<file path="src/rtl/aci_indirgeyici.sv">
// Range reduction of a Q16.16 angle modulo pi into (-pi/2, pi/2) with a tangent pole flag.
// Define KUTUP_KONTROL_EN to enable the guard-band pole check on gecerli_o.
module aci_indirgeyici #(
   parameter int unsigned PI_Q       = 205887,
   parameter int unsigned KUTUP_BANT = 64
) (
   input  logic        clk_i,
   input  logic        rst_i,
   input  logic [31:0] sayi1_i,
   input  logic        basla_i,
   output logic        mesgul_o,
   output logic [31:0] sonuc_o,
   output logic        hazir_o,
   output logic        gecerli_o
);

   typedef enum logic [1:0] {StBos, StBol, StDuzelt} durum_e;

   localparam logic [32:0] PiW   = 33'(PI_Q);
   localparam logic [32:0] Yarim = 33'((PI_Q + 32'd1) >> 1);
`ifdef KUTUP_KONTROL_EN
   localparam logic [31:0] Esik  = 32'(((PI_Q + 32'd1) >> 1) - KUTUP_BANT);
`endif

   durum_e      durum_q, durum_d;
   logic        isaret_q, isaret_d;
   logic [31:0] mag_q, mag_d;
   logic [32:0] kalan_q, kalan_d;
   logic [4:0]  sayac_q, sayac_d;
   logic [31:0] sonuc_q, sonuc_d;
   logic        hazir_q, hazir_d;
   logic        gecerli_q, gecerli_d;

   logic [32:0] t;
   logic [31:0] r_duz;
   logic [31:0] r_isr;
`ifdef KUTUP_KONTROL_EN
   logic [31:0] r_abs;
`endif

   always_comb begin
      durum_d   = durum_q;
      isaret_d  = isaret_q;
      mag_d     = mag_q;
      kalan_d   = kalan_q;
      sayac_d   = sayac_q;
      sonuc_d   = sonuc_q;
      hazir_d   = 1'b0;
      gecerli_d = gecerli_q;
      t         = '0;
      r_duz     = '0;
      r_isr     = '0;
`ifdef KUTUP_KONTROL_EN
      r_abs     = '0;
`endif
      unique case (durum_q)
         StBos: begin
            if (basla_i) begin
               durum_d  = StBol;
               isaret_d = sayi1_i[31];
               // Unsigned magnitude: -2^31 maps cleanly to 2^31
               mag_d    = sayi1_i[31] ? (~sayi1_i + 32'd1) : sayi1_i;
               kalan_d  = '0;
               sayac_d  = 5'd31;
            end
         end
         StBol: begin
            t       = {kalan_q[31:0], mag_q[sayac_q]};
            kalan_d = (t >= PiW) ? (t - PiW) : t;
            if (sayac_q == 5'd0) begin
               durum_d = StDuzelt;
            end else begin
               sayac_d = sayac_q - 5'd1;
            end
         end
         StDuzelt: begin
            // Fold [0, pi) onto [-pi/2, pi/2]
            r_duz   = (kalan_q >= Yarim) ? 32'(kalan_q - PiW) : kalan_q[31:0];
            r_isr   = isaret_q ? (~r_duz + 32'd1) : r_duz;
            sonuc_d = r_isr;
            hazir_d = 1'b1;
`ifdef KUTUP_KONTROL_EN
            r_abs     = r_duz[31] ? (~r_duz + 32'd1) : r_duz;
            gecerli_d = (r_abs < Esik);
`else
            gecerli_d = 1'b1;
`endif
            durum_d = StBos;
         end
         default: durum_d = StBos;
      endcase
   end

   always_ff @(posedge clk_i) begin
      if (rst_i) begin
         durum_q   <= StBos;
         isaret_q  <= 1'b0;
         mag_q     <= '0;
         kalan_q   <= '0;
         sayac_q   <= '0;
         sonuc_q   <= '0;
         hazir_q   <= 1'b0;
         gecerli_q <= 1'b0;
      end else begin
         durum_q   <= durum_d;
         isaret_q  <= isaret_d;
         mag_q     <= mag_d;
         kalan_q   <= kalan_d;
         sayac_q   <= sayac_d;
         sonuc_q   <= sonuc_d;
         hazir_q   <= hazir_d;
         gecerli_q <= gecerli_d;
      end
   end

   assign mesgul_o  = (durum_q != StBos);
   assign sonuc_o   = sonuc_q;
   assign hazir_o   = hazir_q;
   assign gecerli_o = gecerli_q;

endmodule

</file>
<file path="config.mk">
export PLATFORM = ihp-sg13g2
export DESIGN_NAME = aci_indirgeyici
export DESIGN_NICKNAME = d
export VERILOG_FILES = /design/src/rtl/aci_indirgeyici.sv
export SDC_FILE = /design/constraint.sdc
export NUM_CORES = 1
export LEC_CHECK = 0
export ABC_CLOCK_PERIOD_IN_PS = 2450
export BUFFER_PORTS_ARGS = -buffer_cell sg13g2_buf_2
export CAP_MARGIN = 20
export CORE_MARGIN = 24
export CORE_UTILIZATION = 55
export CTS_CLUSTER_DIAMETER = 60
export DETAILED_ROUTE_END_ITERATION = 10
export GPL_TIMING_DRIVEN = 0
export PLACE_DENSITY = 0.85
export SETUP_SLACK_MARGIN = 0.1
export SYNTH_ARGS = -nofsm -noshare
export SYNTH_HDL_FRONTEND = slang
export SYNTH_SLANG_ARGS = --single-unit
</file>
<file path="constraint.sdc">
create_clock -name clk_i -period 2.45 [get_ports clk_i]
set_clock_uncertainty 0.1 [all_clocks]
set_input_delay 0.245 -clock clk_i [delete_from_list [all_inputs] [get_ports clk_i]]
set_output_delay 0.245 -clock clk_i [all_outputs]
set_load 0.01 [all_outputs]
</file>
==> flow_summary.yaml <==
status:
  status: "finished with violations"
  violations: "max-fanout violations, negative setup slack"
worst_setup_path:
  critPathCaptureType: "flip-flop"
  worstPathMaxFanout: 8
  arrival_ns: 2.57
  crit_type: "flip-flop to flip-flop"
  startpoint_type: "flip-flop"
  cp.required_ns: 2.53
timing:
  slew_violations: 0
  fin_crit_sh: 1.016
  hold_viol: 0
  rsz0062_at_grt: "yes"
  setup_viol: 1
  layout_min_cycle_time_ns: 2.490
  slew_headroom: 0.8441
  drv_fanout: 1
  clock.fmax_mhz: 401.6
  setup_tns_ns: -0.04028
  worst_pin_slew_ns: 0.3909
  worst_slack_ns: -0.04028
route:
  wl_metal2_um: 16770
  drt_wl_total_um: 34530
  wl_metal4_um: 2478
  first_pass_iters: 5
  wl_per_cell_um: 27.12
  vias: 7921
  first_iter_violations: 648
  final_antenna_net_count: 0
  drc: 0
  via_per_inst: 6.222
  wl_metal3_um: 15230
floorplanning:
  initial_core_util: 0.5716
  die_h_um: 208.9
  rows: 41
  coreArea_mm2: 0.02492
  die_w_um: 208.9
  dieArea_mm2: 0.04365
  pin_count: 70
  n_tap_cell: 0
synth:
  avgSynthCellArea_um2: 14.78
  synth_cell_types: 44
  ys_ff_latch: 107
  dominantRegCellSynth: "dfrbpq_1"
  yosys_warnings: 1
  syn-instance-count: 964
  synth_area_mm2: 0.01424
  seq_area_frac_synth: 0.3680
layout:
  final_nets: 1305
  insertedDiodeCount: 0
  final_cell_mix: "buf_1 (138), nor2_1 (116), tiehi (107)"
  final_common_cell: "buf_1"
  fill_cells: 1126
  final_cell_count_no_fill: 1273
  drive_gt1_frac: 0.1673
  syn_to_final_growth_pct: 25.65
cts:
  clkSlewWorstSetupHoldPaths_ns: 0.03
  root_buffer: "buf_8"
  cts_hold_buf: 0
  cts_max_level: 4
  insertion_delay_ns: 0.31
  clockBufferDepth: 2
  cts_tree: "built"
  numClockSinks: 107
  cts_made_buffers: 17
global_route:
  grt_pass1_vias: 7435
  grt_max_degree: 17
  grt_antenna_before_repair: 0
  grt.overflow.total: 0
  grt_util_all_layers: 0.09607
  grt_pass1_wl_um: 49510
flow_run:
  max_cap_violations: 0
pwr:
  finalPower_uw: 12700
  leakage_uw: 0.5777
  ir_drop_v: 0.01666
  p_per_area_mw_per_mm2: 709.5
placed_design:
  gp_congestion: 0.5112
  post-place-cells: 1197
  portBuffers: 67
  place_ws_ns: -0.5425
  post-dp-hpwl_um: 25300
min_path:
  min_path_type: "input port to flip-flop"
report_power, final:
| part | total (µW) | switching [µW] | internal [µW] |
|---|---|---|---|
| Combinational | 8380 | 4110 | 4280 |
| Sequential | 2800 | 97.1 | 2710 |
| Clock | 1510 | 527 | 984 |
cells in the mapped netlist (all sizes together), types with 17 or more instances:
cell / instances / area [µm²]
nor2: 122 / 889.1
dfrbpq: 107 / 5242
o21ai: 103 / 934.4
buf: 101 / 1372
nand2: 100 / 729.4
a21oi: 69 / 658.6
nor3: 57 / 531.6
xnor2: 55 / 798.3
xor2: 28 / 406.4
inv: 24 / 136.1
mux2: 22 / 401.0
or2: 21 / 194.1
nor4: 19 / 283.0
a221oi: 17 / 246.8
kinds of logic (layout without fill, tap and decap cells):
kind of cell / Yosys count / count (layout) / share of synthesized area
AO/OA/AOI/OAI: 211 / 211 / 0.1467
XOR/XNOR: 83 / 83 / 0.08458
other: 1 / 107 / 0.0005095
flip-flops: 107 / 107 / 0.3680
multiplexers: 27 / 27 / 0.04153
AND/OR/NAND/NOR: 410 / 410 / 0.2528
buffers and inverters: 125 / 328 / 0.1059
worst paths after layout:
path / slack (ns) / end / from / cells past startpoint
worst max register to register: -0.04 / sonuc_o[14] / kalan_q[19] / 20
worst min register to register: 0.19 / gecerli_o / gecerli_o / 2
worst min-delay path: 0.06 / mag_q[0] / sayi1_i[0] / 3
worst max-delay path: -0.04 / sonuc_o[14] / kalan_q[19] / 20
per-stage QoR:
stage | utilization | hold WS, ns | area (µm²)
floorplan | - | 0.1773 | 15010
global placement | 0.6269 | 0.1813 | 15620
detailed placement | 0.6443 | 0.1868 | 16060
CTS | 0.6917 | 0.03817 | 17240
global route | 0.7182 | 0.05894 | 17900
finish | 0.7182 | 0.05779 | 17900
layout make-up:
type / instances / area (µm²) / share of cell area
timing repair buffer: 181 / 1865 / 0.1042
clock inverter: 5 / 27.22 / 0.001521
inverter: 24 / 136.1 / 0.007603
sequential: 107 / 5247 / 0.2932
buffer: 101 / 1482 / 0.08282
multi-input combinational: 731 / 7615 / 0.4254
tie: 107 / 776.6 / 0.04339
clock buffer: 17 / 749.3 / 0.04187
timing repair:
| action | in CTS | in global routing |
|---|---|---|
| setup buffers | 21 | 33 |
| gates resized for setup | 38 | 54 |
| pin swaps | 12 | 41 |
| setup endpoints to repair | 64 | 36 |
worst max-delay path, cell delays in order, from the launching register on:
cell and delay [ns]:
dfrbpq_2 0.18, buf_8 0.08, buf_16 0.07, or4_1 0.22, or4_1 0.20, buf_8 0.10
buf_16 0.07, nor4_2 0.17, buf_8 0.13, buf_16 0.07, nand2_2 0.05, buf_8 0.08
buf_16 0.08, buf_2 0.09, buf_16 0.08, buf_16 0.07, nand4_1 0.04, nand3b_1 0.14
xor2_1 0.17, nand2_1 0.10, a21oi_2 0.07
layer usage:
metal	track usage	up-vias	share of wire
Metal1	-	3873	-
Metal2	0.2270	3599	0.49
Metal3	0.1606	435	0.44
Metal4	0.003638	14	0.072
Metal5	0	-	0.0015
sequential cells by signal (all words and copies together) (netlist names):
signal,flops
kalan_q,33
mag_q,32
sonuc_o,32
sayac_q,5
durum_q,2
gecerli_o,1
hazir_o,1
isaret_q,1
No activity file was read; power rests on OpenSTA's default activity.
